File: config.mk
export PLATFORM = asap7
export DESIGN_NAME = reexe_pipe
export DESIGN_NICKNAME = d
export VERILOG_FILES = /design/src/rtl/reexe_pipe_pkg.sv /design/src/rtl/reexe_stage.sv /design/src/rtl/reexe_pipe.sv
export SDC_FILE = /design/constraint.sdc
export NUM_CORES = 1
export LEC_CHECK = 0
export BUFFER_PORTS_ARGS = -buffer_cell BUFx2_ASAP7_75t_R
export CAP_MARGIN = 20
export CORE_ASPECT_RATIO = 0.8
export CORE_UTILIZATION = 29
export CORNER = BC
export CTS_CLUSTER_DIAMETER = 20
export DETAILED_ROUTE_END_ITERATION = 7
export PLACE_DENSITY = 0.51
export SLEW_MARGIN = 20
export SYNTH_ARGS = -nofsm -noshare
export SYNTH_HDL_FRONTEND = slang
export SYNTH_SLANG_ARGS = --single-unit
export TNS_END_PERCENT = 1
File: constraint.sdc
# times in ps, capacitances in fF
create_clock -name clk -period 159 [get_ports clk]
set_input_delay 31.8 -clock clk [delete_from_list [all_inputs] [get_ports clk]]
set_output_delay 31.8 -clock clk [all_outputs]
set_load 3 [all_outputs]
File: src/rtl/reexe_pipe_pkg.sv
// Shared widths and stage-record layout for the re-execute delay pipe.
// Record layout, LSB first: aluRes | VAddr | writeNum | valid.
package reexe_pipe_pkg;

  localparam int GPR_NUM_W     = 5;
  localparam int SINGLE_WORD_W = 32;

  function automatic int rec_w(input int num_w, input int data_w);
    return 1 + num_w + 2 * data_w;
  endfunction

  function automatic int off_vaddr(input int data_w);
    return data_w;
  endfunction

  function automatic int off_num(input int data_w);
    return 2 * data_w;
  endfunction

  function automatic int off_valid(input int num_w, input int data_w);
    return 2 * data_w + num_w;
  endfunction

endpackage

File: src/rtl/reexe_stage.sv
// One delay stage: a record register that reloads when told to advance.
// An invalid incoming record is stored as all zeros so empty stages never show stale data.
module reexe_stage
  import reexe_pipe_pkg::*;
#(
  parameter int NUM_W  = GPR_NUM_W,
  parameter int DATA_W = SINGLE_WORD_W
) (
  input  logic                              clk,
  input  logic                              rst,
  input  logic                              flush,
  input  logic                              adv,
  input  logic [rec_w(NUM_W, DATA_W)-1:0]   in_rec,
  output logic [rec_w(NUM_W, DATA_W)-1:0]   rec_q
);

  localparam int OFF_VALID = off_valid(NUM_W, DATA_W);

  always_ff @(posedge clk) begin
    if (rst || flush) begin
      rec_q <= '0;
    end else if (adv) begin
      rec_q <= in_rec[OFF_VALID] ? in_rec : '0;
    end
  end

endmodule

File: src/rtl/reexe_pipe.sv
// DEPTH-stage delay pipe between SBA and MEM with bubble collapse and flush.
// Build with REEXE_PIPE_LOOKUP_EN to enable the writeNum forwarding lookup port.
module reexe_pipe
  import reexe_pipe_pkg::*;
#(
  parameter int DEPTH  = 2,
  parameter int DATA_W = SINGLE_WORD_W,
  parameter int NUM_W  = GPR_NUM_W
) (
  input  logic                    clk,
  input  logic                    rst,
  input  logic                    SBA_valid_w_i,
  input  logic [NUM_W-1:0]        SBA_writeNum_i,
  input  logic [DATA_W-1:0]       SBA_VAddr_i,
  input  logic [DATA_W-1:0]       SBA_aluRes_i,
  input  logic                    flush_w_i,
  input  logic                    MEM_allowin_w_i,
  output logic                    REEXE_okToChange_w_o,
  output logic                    REEXE_valid_w_o,
  output logic [NUM_W-1:0]        REEXE_writeNum_o,
  output logic [DATA_W-1:0]       REEXE_VAddr_o,
  output logic [DATA_W-1:0]       REEXE_regData_o,
  output logic [DEPTH-1:0]        REEXE_stgValid_w_o,
  output logic [DEPTH*NUM_W-1:0]  REEXE_stgWriteNum_w_o,
  input  logic [NUM_W-1:0]        lkNum_w_i,
  output logic                    lkHit_w_o,
  output logic [DATA_W-1:0]       lkData_w_o
);

  localparam int REC_W     = rec_w(NUM_W, DATA_W);
  localparam int OFF_VADDR = off_vaddr(DATA_W);
  localparam int OFF_NUM   = off_num(DATA_W);
  localparam int OFF_VALID = off_valid(NUM_W, DATA_W);

  logic [REC_W-1:0] rec    [DEPTH];
  logic [REC_W-1:0] stg_in [DEPTH];
  logic [DEPTH-1:0] stg_valid;
  logic [DEPTH-1:0] adv;
  logic             push;

  // Stage k moves when the stage after it is empty or itself moving.
  always_comb begin
    adv = '0;
    adv[DEPTH-1] = MEM_allowin_w_i || !stg_valid[DEPTH-1];
    for (int k = DEPTH - 2; k >= 0; k--) begin
      adv[k] = !stg_valid[k+1] || adv[k+1];
    end
  end

  assign REEXE_okToChange_w_o = adv[0];
  assign push                 = SBA_valid_w_i && adv[0];
  assign stg_in[0]            = {push, SBA_writeNum_i, SBA_VAddr_i, SBA_aluRes_i};

  for (genvar k = 0; k < DEPTH; k++) begin : g_stg
    if (k > 0) begin : g_chain
      assign stg_in[k] = rec[k-1];
    end

    reexe_stage #(
      .NUM_W  (NUM_W),
      .DATA_W (DATA_W)
    ) u_stage (
      .clk    (clk),
      .rst    (rst),
      .flush  (flush_w_i),
      .adv    (adv[k]),
      .in_rec (stg_in[k]),
      .rec_q  (rec[k])
    );

    assign stg_valid[k]                          = rec[k][OFF_VALID];
    assign REEXE_stgWriteNum_w_o[k*NUM_W +: NUM_W] = rec[k][OFF_NUM +: NUM_W];
  end

  assign REEXE_stgValid_w_o = stg_valid;
  assign REEXE_valid_w_o    = stg_valid[DEPTH-1];
  assign REEXE_writeNum_o   = rec[DEPTH-1][OFF_NUM +: NUM_W];
  assign REEXE_VAddr_o      = rec[DEPTH-1][OFF_VADDR +: DATA_W];
  assign REEXE_regData_o    = rec[DEPTH-1][DATA_W-1:0];

`ifdef REEXE_PIPE_LOOKUP_EN
  // Scan oldest to youngest so the youngest matching stage wins.
  always_comb begin
    lkHit_w_o  = 1'b0;
    lkData_w_o = '0;
    for (int k = DEPTH - 1; k >= 0; k--) begin
      if (lkNum_w_i != '0 && stg_valid[k] && rec[k][OFF_NUM +: NUM_W] == lkNum_w_i) begin
        lkHit_w_o  = 1'b1;
        lkData_w_o = rec[k][DATA_W-1:0];
      end
    end
  end
`else
  logic unused_lk_num;
  assign unused_lk_num = ^lkNum_w_i;
  assign lkHit_w_o     = 1'b0;
  assign lkData_w_o    = '0;
`endif

endmodule

# --- Word level (Yosys, flattened, before mapping) ---
# Cells that the tools add are included.
totals:
  ff_bits: 140
  in_bits: 79
  out_inout_bits: 116
op_classes:
  reduce_logical: 5
  n_mux: 2
op_table:
  columns: ["operator", "count"]
  rows:
  - ["2-to-1 mux 70 bit", 2]
  - ["logical OR 1 bit", 3]
  - ["logical AND 1 bit", 1]
  - ["zero test 1 bit", 1]

# --- Logic depth before layout (Yosys ltp) ---
# Gate-level depths: netlist of run 1.
logic_depth:
  depth_word: 5
  mapped_depth: 7

# --- Hierarchy ---
# A second synthesis of run 1 with hierarchy kept.
hier_totals:
  cells_unflattened: 805
  area_unflattened_um2: 95.484
modules_own_cells:
  columns: ["module", "cells_per_inst", "seq_area_each_um2", "n_inst", "area_each_um2"]
  rows:
  - ["reexe_stage", 381, 20.412, 2, 46.175]
  - ["reexe_pipe", 43, 0.000, 1, 3.135]

# --- Worst setup path before layout of run 1 ---
# No wires, ideal clock.
synth_path:
  kind: "reg-to-reg"
  startpoint: "register g_stg[1].u_stage.rec_q[69]"
  endpoint: "register g_stg[0].u_stage.rec_q[64]"
  setup_ps: 15.1
  t_required_ps: 143.9
  slack_ps: 6.5
  path_buffers: 2
  arrival_time_ps: 137.4
  path_stages_with_launch: 7
  path_cell_list: "DFFHQNx1 > BUFx3 > NOR2x2 > INVx3 > BUFx2 > AND3x1 > OA21x2"
synth_via:
  elab_chain_cells: 5
synth_lines:
  columns: ["element", "line", "text"]
  rows:
  - ["from (decl)", "reexe_stage.sv:14", "output logic [rec_w(NUM_W, DATA_W)-1:0] rec_q"]
  - ["from (signal assigned)", "reexe_stage.sv:23", "rec_q <= in_rec[OFF_VALID] ? in_rec : '0;"]
  - ["zero test 1 bit *", "reexe_pipe.sv:44, reexe_pipe.sv:46", null]
  - ["logical OR 1 bit", "reexe_pipe.sv:44", "adv[DEPTH-1] = MEM_allowin_w_i || !stg_valid[DEPTH-1];"]
  - ["logical OR 1 bit *", "reexe_pipe.sv:46", "adv[k] = !stg_valid[k+1] || adv[k+1];"]
  - ["logical AND 1 bit", "reexe_pipe.sv:51", "assign push = SBA_valid_w_i && adv[0];"]
  - ["2-to-1 mux 70 bit", "reexe_stage.sv:23", null]
  - ["to (signal assigned)", "reexe_stage.sv:23", null]
  - ["to (decl)", "reexe_stage.sv:14", null]
# Mark *: on every way between the ends. The rest lies on a longest branch, timed or not.
# A chain may end at the register's enable or synchronous reset.

# --- Worst setup path in the final report of run 1 ---
layout_path:
  startpoint: "register g_stg[1].u_stage.rec_q[69]"
  endpoint: "output port REEXE_okToChange_w_o"
layout_via:
  elab_chain_cells: 3
layout_lines:
  columns: ["element", "line", "text"]
  rows:
  - ["zero test 1 bit *", "reexe_pipe.sv:44, reexe_pipe.sv:46", null]
  - ["logical OR 1 bit", "reexe_pipe.sv:44", null]
  - ["logical OR 1 bit *", "reexe_pipe.sv:46", null]
  - ["to (decl)", "reexe_pipe.sv:18", "output logic REEXE_okToChange_w_o,"]
# Marked as above.

==> results of run 1 <==
power breakdown:
part | internal, mW | switching, mW | total, mW
clock network | 0.973 | 0.564 | 1.54
registers | 1.35 | 0.0145 | 1.37
logic | 0.137 | 0.144 | 0.282
worst max-delay path, cell delays in order (launching register included):
cell	delay, ps
DFFHQNx2	52
NOR2x2	16
INVx4	9
BUFx12f	13
BUFx6f	12
layer usage:
metal,track usage [%],vias up,wire length [um]
M1,-,2807,-
M2,16.48,3713,1008
M3,13.38,322,1053
M4,2.517,143,152
M5,2.480,0,113
M6,0,0,0
M7,0,-,0
kinds of logic (layout without fill, tap and decap cells):
family,count (synthesis),in the layout
AOI/OAI and AO/OA,140,140
buffers and inverters,190,379
DFF,140,140
other,1,33
and+or+nand+nor,281,281
worst min-delay path by stage:
stage | start | endpoint | slack, ps | cells after the start
after CTS | SBA_VAddr_i[17] | g_stg[0].u_stage.rec_q[49] | 1 | 4
after global placement | g_stg[1].u_stage.rec_q[61] | g_stg[1].u_stage.rec_q[61] | 45 | 2
after detailed placement | g_stg[1].u_stage.rec_q[61] | g_stg[1].u_stage.rec_q[61] | 45 | 2
after global routing | SBA_VAddr_i[28] | g_stg[0].u_stage.rec_q[60] | 0.3 | 4
final | SBA_aluRes_i[17] | g_stg[0].u_stage.rec_q[17] | 4 | 4
after floorplan | g_stg[1].u_stage.rec_q[62] | g_stg[1].u_stage.rec_q[62] | 44 | 2
cells in the mapped netlist:
library cell,count
AND2x2,7
NOR2x2,1
DFFHQNx1,140
INVx3,1
AOI21x1,69
OR2x2,1
BUFx3,10
NOR2x1,65
AND3x1,69
BUFx6f,6
OR3x1,138
OA21x2,71
INVx1,76
BUFx2,97
TIELOx1,1
cell usage in the layout, fill, tap and decap left out, drive strengths merged:
cell type  instances
BUF              296
DFFHQN           140
OR3              138
INV               83
OA21              71
AOI21             69
AND3              69
NOR2              66
TIELO             33
AND2               7
OR2                1
per-stage QoR:
step / setup slack [ps] / cells / TNS [ps] / util, % / area, um^2
finish: -40.87 / 1091 / -3181 / 37.71 / 120.0
global route: -49.58 / 1091 / -4634 / 37.71 / 120.0
CTS: -43.71 / 1085 / -1899 / 37.08 / 118.0
detailed placement: -4.714 / 973 / -47.44 / 32.64 / 103.9
global placement: -3.440 / 973 / -34.03 / 32.64 / 103.9
floorplan: 6.495 / 784 / 0 / - / 94.42
cell type report:
class / count / area [um^2]
fillers: 1602 / 198.3
multi-input cells: 421 / 40.05
inverters: 77 / 3.543
well taps: 118 / 3.441
tie cells: 33 / 1.443
flip-flops and latches: 140 / 40.85
clock inverters: 6 / 0.4957
repair buffers: 271 / 24.83
clock buffers: 25 / 5.365
timing repair:
item	in CTS	in global routing
pin swaps	2	10
cloned	3	2
setup buffers	8	4
setup endpoints to repair	86	218
hold endpoints to repair	69	0
resized for setup	105	26
hold buffers	70	0
==> flow_summary_export.csv, run 1 <==
group,metric,value,unit
timing,fin_ws,-40.87,ps
synth,netlist-cell-type-count,15,
timing,period_share,125.7,%
timing,rsz0062_at_grt,"yes",
route,first_pass_iters,3,
timing,fmax,5003,MHz
global_route,grt_pass1_vias,6671,
floorplanning,coreArea,318.3,um^2
timing,worst_pin_slew,83.56,ps
place,hpwl,1.477,mm
floorplanning,initial_core_util,29.23,%
synth,ys_seq_area_share,43.89,%
timing,finClkSkew,3.953,ps
clock_tree,clkLatencyLatePin,62,ps
setup_path,arrival,168,ps
pwr,design_power_total,3.186,mW
finish,syn_to_final_growth,29.03,%
timing,slew_headroom,73.89,%
setup_path,setup.worst_path.end,"REEXE_okToChange_w_o",
setup_path,cp-end-kind,"output port",
finish,top_register,"g_stg.u_stage.rec_q",
route,drc_errors,0,
setup_path,path_class,"register to output port",
run_status,outcome,"finished with violations",
floorplanning,row_count,59,
global_route,gr-total-overflow,0,
clock_tree,clock_path_buffers,2,
finish,drive_gt1_share,40.39,%
synth,synth_comb_area_leader,"simple AND/OR/NAND/NOR gates",
global_route,grt_usage,7.100,%
route,wirelength,2.328,mm
synth,synth_area_leaders,"DFFHQNx1, OR3x1, AOI21x1",
setup_path,crit_path_max_fanout,4,
floorplanning,fp.dieW,22.02,um
place,portBuffers,156,
setup_path,critPathLaunch,"g_stg[1].u_stage.rec_q[69]",
synth,yosys.area_share.simple,26.49,%
finish,top_regs,"g_stg.u_stage.rec_q x140",
synth,yosysTopAreaCell,"DFFHQNx1",
floorplanning,die_area,396.8,um^2
route,routedWlPerCell,2.134,um
setup_path,start_kind,"register",
clock_tree,clk_pin_slew,13,ps
setup_path,r2r_slack,-36,ps
finish,largest_register_ffs,140,
timing,setup_violations,160,
clock_tree,cts_inserted_buffers,17,
pwr,p_leak,82.16,nW
place,place_congestion,0.5094,
timing,slew_violations,0,
setup_path,r2r_cells,6,
job,cap_violations,0,
finish,nNetsFinal,1040,
timing,hold_viol,0,
worst_hold_path,hold_path_class,"primary input to register",
synth,synth-seq-cells,140,
route,num_vias,6985,
synth,synth_compound_gate_area_share,16.44,%
global_route,grt_start_max_net_pins,60,
setup_path,timing.rr.start,"g_stg[1].u_stage.rec_q[69]",
floorplanning,io_pins,195,
run_status,violations,"negative setup slack",
synth,yosys_warnings,1,
synth,synth_area,93.02,um^2
route,avgViaCountPerCell,6.402,
clock_tree,htreeDepth,4,
synth,yosys.area_share.adder,0,%
floorplanning,chipHeight,18.02,um
clock_tree,cts_root_buffer,"BUFx4",
setup_path,cp.required,127,ps
route,ant_nets,0,
clock_tree,cts_sinks,140,
pwr,ir_drop,9.874,mV
timing,hold_slack,4.222,ps
synth,synthXorXnorAreaFrac,0,%
synth,syn_avg_cell_area,0.1237,um^2
setup_path,r2r_end,"g_stg[1].u_stage.rec_q[32]",
route,drtIter0Drc,70,
global_route,grt_pass1_wl,3.543,mm
synth,syn_inst,752,
timing,period_needed,199.9,ps
clock_tree,cts_tree,"done",
synth,synth_top_area_share,43.89,%
finish,diodes,0,
pwr,power.density,26550,nW/um^2
Power figures use the tool's default switching activity.
==> run 2, diff against run 1 <==
--- a/config.mk
+++ b/config.mk
@@ -8,11 +8,12 @@
 export BUFFER_PORTS_ARGS = -buffer_cell BUFx2_ASAP7_75t_R
 export CAP_MARGIN = 20
 export CORE_ASPECT_RATIO = 0.8
-export CORE_UTILIZATION = 29
+export CORE_UTILIZATION = 50
 export CORNER = BC
 export CTS_CLUSTER_DIAMETER = 20
+export CTS_CLUSTER_SIZE = 40
 export DETAILED_ROUTE_END_ITERATION = 7
-export PLACE_DENSITY = 0.51
+export PLACE_DENSITY = 0.77
 export SLEW_MARGIN = 20
 export SYNTH_ARGS = -nofsm -noshare
 export SYNTH_HDL_FRONTEND = slang
==> run 2 against run 1 <==
  * Clock power hardly changed
  * The flow still finishes with violations (negative setup slack)
  * Sequential power about the same
  * Sequential share of layout area increased by 0.97 points
  * Clock skew down 0.98 ps
  * Design area decreased by 2.8%
  * Via count is 0.46% lower
  * Die area down 38%
  * Fmax rose by 6.1%
  * Global-route usage rose by 2.9 points
  * First-iteration DRC count up 140%
==> flow_summary_export.csv, run 2 (synthesis results as in run 1) <==
group,metric,value,unit
timing,setup_violations,134,
setup_path,path_class,"register to output port",
floorplanning,chipHeight,14.20,um
setup_path,crit_path_max_fanout,2,
timing,slew_headroom,78.99,%
floorplanning,fp.dieW,17.25,um
global_route,grt_pass1_vias,6499,
finish,top_regs,"g_stg.u_stage.rec_q x140",
place,dpl.cell_count,946,
pwr,power.density,27260,nW/um^2
global_route,grt_usage,9.965,%
pwr,clockPowerShare,48.4,%
floorplanning,initial_core_util,51.60,%
timing,period_share,118.5,%
timing,finClkSkew,2.978,ps
pwr,p_leak,77.01,nW
route,wirelength,1.978,mm
pwr,swShare,22.13,%
worst_hold_path,hold_path_class,"primary input to register",
route,ant_nets,0,
place,hpwl,1.287,mm
setup_path,start_kind,"register",
floorplanning,coreArea,180.3,um^2
clock_tree,clock_path_buffers,2,
timing,worst_pin_slew,67.24,ps
timing,hold_viol,0,
route,routedWlPerCell,1.882,um
setup_path,crit_chain,"NOR2x2 -> INVx4 -> BUFx12f -> BUFx6f",
finish,layout_common_cells,"BUFx2, OR3x1, DFFHQNx1, BUFx3, INVx1",
clock_tree,clk_pin_slew,12,ps
finish,final_util,64.73,%
clock_tree,cts_root_buffer,"BUFx4",
place,place_congestion,0.5232,
route,m4WireLength,182,um
setup_path,cp-end-kind,"output port",
finish,syn_to_final_growth,25.44,%
route,drtIter0Drc,170,
finish,top_register,"g_stg.u_stage.rec_q",
pwr,design_power_total,3.181,mW
setup_path,cp.required,127,ps
place,post_dp_cell_area,103.3,um^2
setup_path,cp_slowest_stage_delay,46,ps
global_route,grt_pass1_wl,3.150,mm
floorplanning,row_count,44,
floorplanning,die_area,244.9,um^2
run_status,violations,"negative setup slack",
finish,largest_register_ffs,140,
global_route,gr-total-overflow,0,
finish,nNetsFinal,1030,
finish,fillers,921,
route,m3_length,902,um
timing,slew_violations,0,
floorplanning,io_pins,195,
clock_tree,clkLatencyLatePin,61,ps
route,drc_errors,0,
setup_path,arrival,157,ps
job,cap_violations,0,
timing,rsz0062_at_grt,"yes",
global_route,grt_start_max_net_pins,77,
route,avgViaCountPerCell,6.616,
setup_path,slowest_stage,"DFFHQNx2",
timing,fin_ws,-29.43,ps
clock_tree,cts_tree,"done",
pwr,power.internal,2.477,mW
clock_tree,htreeDepth,4,
finish,diodes,0,
route,first_pass_iters,4,
run_status,outcome,"finished with violations",
pwr,p_switching,0.7039,mW
finish,final_cells,1051,
pwr,ir_drop,12.21,mV
timing,hold_slack,5.516,ps
clock_tree,cts_inserted_buffers,17,
finish,ff_latch_area,40.85,um^2
timing,period_needed,188.4,ps
clock_tree,cts_sinks,140,
finish,final_area,116.7,um^2
finish,drive_gt1_share,39.25,%
place,portBuffers,156,
pwr,p_seq_share,43.0,%
route,num_vias,6953,
route,wl_m2,765,um
finish,multiInputGateArea,39.93,um^2
pwr,p_comb_share,8.6,%
setup_path,worst-path-buf-inv,3,
timing,fmax,5307,MHz
finish,layout_commonest_cell,"BUFx2",
setup_path,crit_family,"flip-flops",
run 2: cell types whose count changed in the layout (fill, tap and decap cells not counted), moves of 2 or more:
cell	delta
INVx2	-3
NOR2x2	-2
NOR2x1	+2
BUFx4f	+2
BUFx2	-2
INVx1	+3
BUFx10	+3
BUFx12f	-9
BUFx3	-2
BUFx6f	+2
BUFx8	-2
run 2: worst register-to-register path: cells and delay by family, from the launching register on:
kind	cells	stage delay, ps
compound gates	1	15
buf+inv	3	55
simple gates	2	45
flops	1	46
run 2: final cells by class:
cell class                      instances  share of cell area (%)
Clock buffer                           26                   4.736
Clock inverter                          5                  0.3624
Inverter                               77                   2.986
Multi-Input combinational cell        421                   34.22
Sequential cell                       140                   35.01
Tap cell                               88                   2.199
Tie cell                               33                   1.237
Timing Repair Buffer                  261                   19.24
run 2: path summary, 6_finish.rpt:
check | endpoint | from | cells past startpoint | slack [ps]
max | REEXE_okToChange_w_o | g_stg[1].u_stage.rec_q[69] | 4 | -29
min | g_stg[0].u_stage.rec_q[58] | SBA_VAddr_i[26] | 4 | 6
max reg2reg | g_stg[0].u_stage.rec_q[51] | g_stg[1].u_stage.rec_q[69] | 6 | -11
min reg2reg | g_stg[1].u_stage.rec_q[65] | g_stg[0].u_stage.rec_q[65] | 2 | 44
run 2: repair_timing:
item | CTS | global route
pin swaps | 1 | 1
setup buffers | 4 | 1
setup endpoints to repair | 44 | 215
hold buffers | 69 | 0
hold endpoints to repair | 69 | 0
resized for setup | 56 | 48
run 2: stage by stage:
stage          setup slack, ps  TNS (ps)
6_report                -29.43    -633.6
5_1_grt                 -36.22     -1345
4_1_cts                 -32.68    -360.6
3_5_place_dp            -1.834    -7.967
3_3_place_gp            -1.545    -6.541
2_1_floorplan            6.495         0
run 2: metal layers:
metal	part of all wire (%)	GRT usage (%)
M2	39	22.47
M3	46	18.56
M4	9.2	3.643
M5	6.4	4.231
M6	0	0
M7	0	0
run 2: power groups by stage:
stage | sequential, mW | combinational (mW) | clock [mW]
2_1_floorplan | 1.41 | 0.187 | 0
3_3_place_gp | 1.41 | 0.227 | 0
3_5_place_dp | 1.41 | 0.227 | 0
4_1_cts | 1.37 | 0.270 | 1.55
5_1_grt | 1.37 | 0.285 | 1.59
6_report | 1.37 | 0.273 | 1.54
==> run 3, diff against run 2 <==
--- a/config.mk
+++ b/config.mk
@@ -17,5 +17,7 @@
 export SLEW_MARGIN = 20
 export SYNTH_ARGS = -nofsm -noshare
 export SYNTH_HDL_FRONTEND = slang
+export SYNTH_HIERARCHICAL = 1
+export SYNTH_MINIMUM_KEEP_SIZE = 0
 export SYNTH_SLANG_ARGS = --single-unit
 export TNS_END_PERCENT = 1
==> run 3 against run 2 <==
  * The run still ends with negative setup slack unresolved
  * Largest cell class unchanged
  * Non-clock buffer count up 1
  * Largest power group unchanged
  * Via count fell by 2.4%
  * Combinational power decreased by 5%
  * Global-route usage shrank 1.3 points
  * Setup slack worse by 9.7 ps
  * Hold slack gained 1.4 ps
  * Routed wire length down 8.3%
  * Sequential power about the same
  * First-iteration DRC count is 38% lower
==> flow_summary_export.csv, run 3 <==
group,metric,value,unit
global_route,grt_start_max_net_pins,47,
clock_tree,htreeDepth,4,
run_status,outcome,"finished with violations",
floorplanning,coreArea,187.0,um^2
route,first_pass_iters,3,
floorplanning,die_area,250.6,um^2
route,avgViaCountPerCell,6.056,
floorplanning,fp.dieW,17.45,um
timing,period_share,124.6,%
timing,rsz0062_at_grt,"yes",
finish,fillers,965,
place,portBuffers,156,
clock_tree,clk_pin_slew,12,ps
timing,hold_viol,0,
clock_tree,cts_tree,"done",
finish,top_register,"g_stg.u_stage/rec_q",
finish,diodes,0,
route,drc_errors,0,
place,place_congestion,0.5422,
timing,period_needed,198.2,ps
finish,largest_register_ffs,140,
timing,worst_pin_slew,81.51,ps
floorplanning,row_count,45,
timing,slew_violations,0,
setup_path,arrival,166,ps
pwr,clockPowerShare,47.6,%
synth,synth_area_leaders,"DFFHQNx1, OA21x2, NOR2x1",
place,dp_slack,-6.127,ps
timing,finClkSkew,3.814,ps
synth,yosys_warnings,34,
global_route,grt_usage,8.676,%
timing,fmax,5046,MHz
clock_tree,cts_root_buffer,"BUFx4",
setup_path,cp-end-kind,"output port",
finish,layout_common_cells,"BUFx2, NOR2x1, OA21x2, DFFHQNx1",
pwr,p_switching,0.6892,mW
synth,synth_top_cells_by_count,"NOR2x1, OA21x2, DFFHQNx1, INVx1, AND3x1",
timing,tns,-3581,ps
route,wirelength,1.813,mm
pwr,power.internal,2.415,mW
synth,yosysTopAreaCell,"DFFHQNx1",
pwr,design_power_total,3.104,mW
synth,ys.flop_type,"DFFHQNx1",
floorplanning,initial_core_util,51.06,%
timing,fin_ws,-39.17,ps
clock_tree,cts_inserted_buffers,17,
global_route,gr-total-overflow,0,
job,cap_violations,0,
floorplanning,chipHeight,14.36,um
setup_path,path_class,"register to output port",
synth,syn_avg_cell_area,0.1186,um^2
synth,ys_seq_area_share,42.75,%
finish,layout_commonest_cell,"BUFx2",
timing,setup_violations,156,
synth,async_flop_share,0,%
global_route,grt_pass1_wl,2.852,mm
pwr,ir_drop,11.08,mV
clock_tree,clkLatencyLatePin,62,ps
place,hpwl,1.219,mm
synth,synth_top_area_share,42.75,%
clock_tree,clock_path_buffers,2,
run_status,violations,"negative setup slack",
finish,final_cells,1121,
pwr,p_seq_share,44.1,%
finish,nNetsFinal,1098,
pwr,p_comb_share,8.3,%
floorplanning,io_pins,195,
worst_hold_path,hold_path_class,"primary input to register",
finish,syn_to_final_growth,24.03,%
finish,top_regs,"g_stg.u_stage/rec_q x140",
setup_path,crit_path_max_fanout,3,
route,ant_nets,0,
pwr,swShare,22.20,%
timing,hold_slack,6.914,ps
route,num_vias,6789,
synth,yosysMostFrequentCell,"NOR2x1",
route,drtIter0Drc,105,
timing,slew_headroom,74.53,%
clock_tree,cts_sinks,140,
synth,synth_area,95.48,um^2
pwr,power.density,26210,nW/um^2
pwr,p_leak,79.24,nW
synth,syn_inst,805,
synth,synth-seq-cells,140,
global_route,grt_pass1_vias,6183,
setup_path,start_kind,"register",
route,routedWlPerCell,1.617,um
place,dpl.cell_count,1011,
synth,netlist-cell-type-count,13,
setup_path,cp.required,127,ps
finish,drive_gt1_share,42.68,%
## run 3: cell type report
class                      instances  area (um^2)  area share, %
clock buffer                      26        5.205          4.395
clock inverter                     5       0.4811         0.4063
inverter                         141        6.211          5.244
multi-input combinational        424        39.23          33.13
sequential                       140        40.82          34.47
tap                               90        2.624          2.216
tie                               33        1.443          1.219
timing repair buffer             262        22.41          18.92
## run 3: logic make-up (layout without fill, tap and decap cells)
family          after synthesis  in the layout  synth area share, %
compound gates              141            141                15.07
buf+inv                     240            434                16.20
flops                       140            140                42.75
other cells                   1             33              0.04581
simple gates                283            283                25.93
## run 3: power by group through the flow
stage          Combinational [mW]  Clock (mW)  Sequential (mW)
6_report                    0.258        1.48             1.37
2_1_floorplan               0.179           0             1.41
4_1_cts                     0.254        1.49             1.37
5_1_grt                     0.269        1.53             1.37
3_3_place_gp                0.210           0             1.41
3_5_place_dp                0.212           0             1.41
## run 3: metal layers
layer | vias up | routed length (um) | share of wire (%) | track usage, %
M1 | 2858 | - | - | -
M2 | 3409 | 718 | 40 | 19.63
M3 | 388 | 824 | 45 | 15.90
M4 | 134 | 178 | 9.8 | 3.580
M5 | 0 | 91 | 5.0 | 3.602
M6 | 0 | 0 | 0 | 0
M7 | - | 0 | 0 | 0
## run 3: path summary, 6_finish.rpt
path	slack, ps	startpoint	cells past startpoint	to
worst max-delay path	-39	g_stg[1].u_stage/rec_q[69]	5	REEXE_okToChange_w_o
worst min-delay path	7	SBA_aluRes_i[19]	4	g_stg[0].u_stage/rec_q[19]
worst max register to register	-34	g_stg[1].u_stage/rec_q[69]	7	g_stg[0].u_stage/rec_q[17]
worst min register to register	50	g_stg[0].u_stage/rec_q[14]	2	g_stg[0].u_stage/rec_q[14]
## run 3: worst max-delay path, stage by stage (launching register included)
cell and delay (ps):
DFFHQNx1 41, INVx2 10, INVx2 6, OR2x6 20, BUFx12f 14, BUFx6f 12
## run 3: timing repair
| item | 4_1_cts | 5_1_grt |
|---|---|---|
| gates resized for setup | 91 | 0 |
| setup endpoints to repair | 141 | 214 |
| hold buffers | 69 | 0 |
| gates cloned | 1 | 2 |
| setup buffers | 3 | 4 |
| pin swaps | 1 | 1 |
| hold endpoints to repair | 69 | 0 |
## run 3: per-stage QoR
stage | area, um^2 | util [%]
global route | 118.4 | 63.34
finish | 118.4 | 63.34
CTS | 117.9 | 63.04
floorplan | 97.69 | -
detailed placement | 105.2 | 56.25
global placement | 105.2 | 56.25
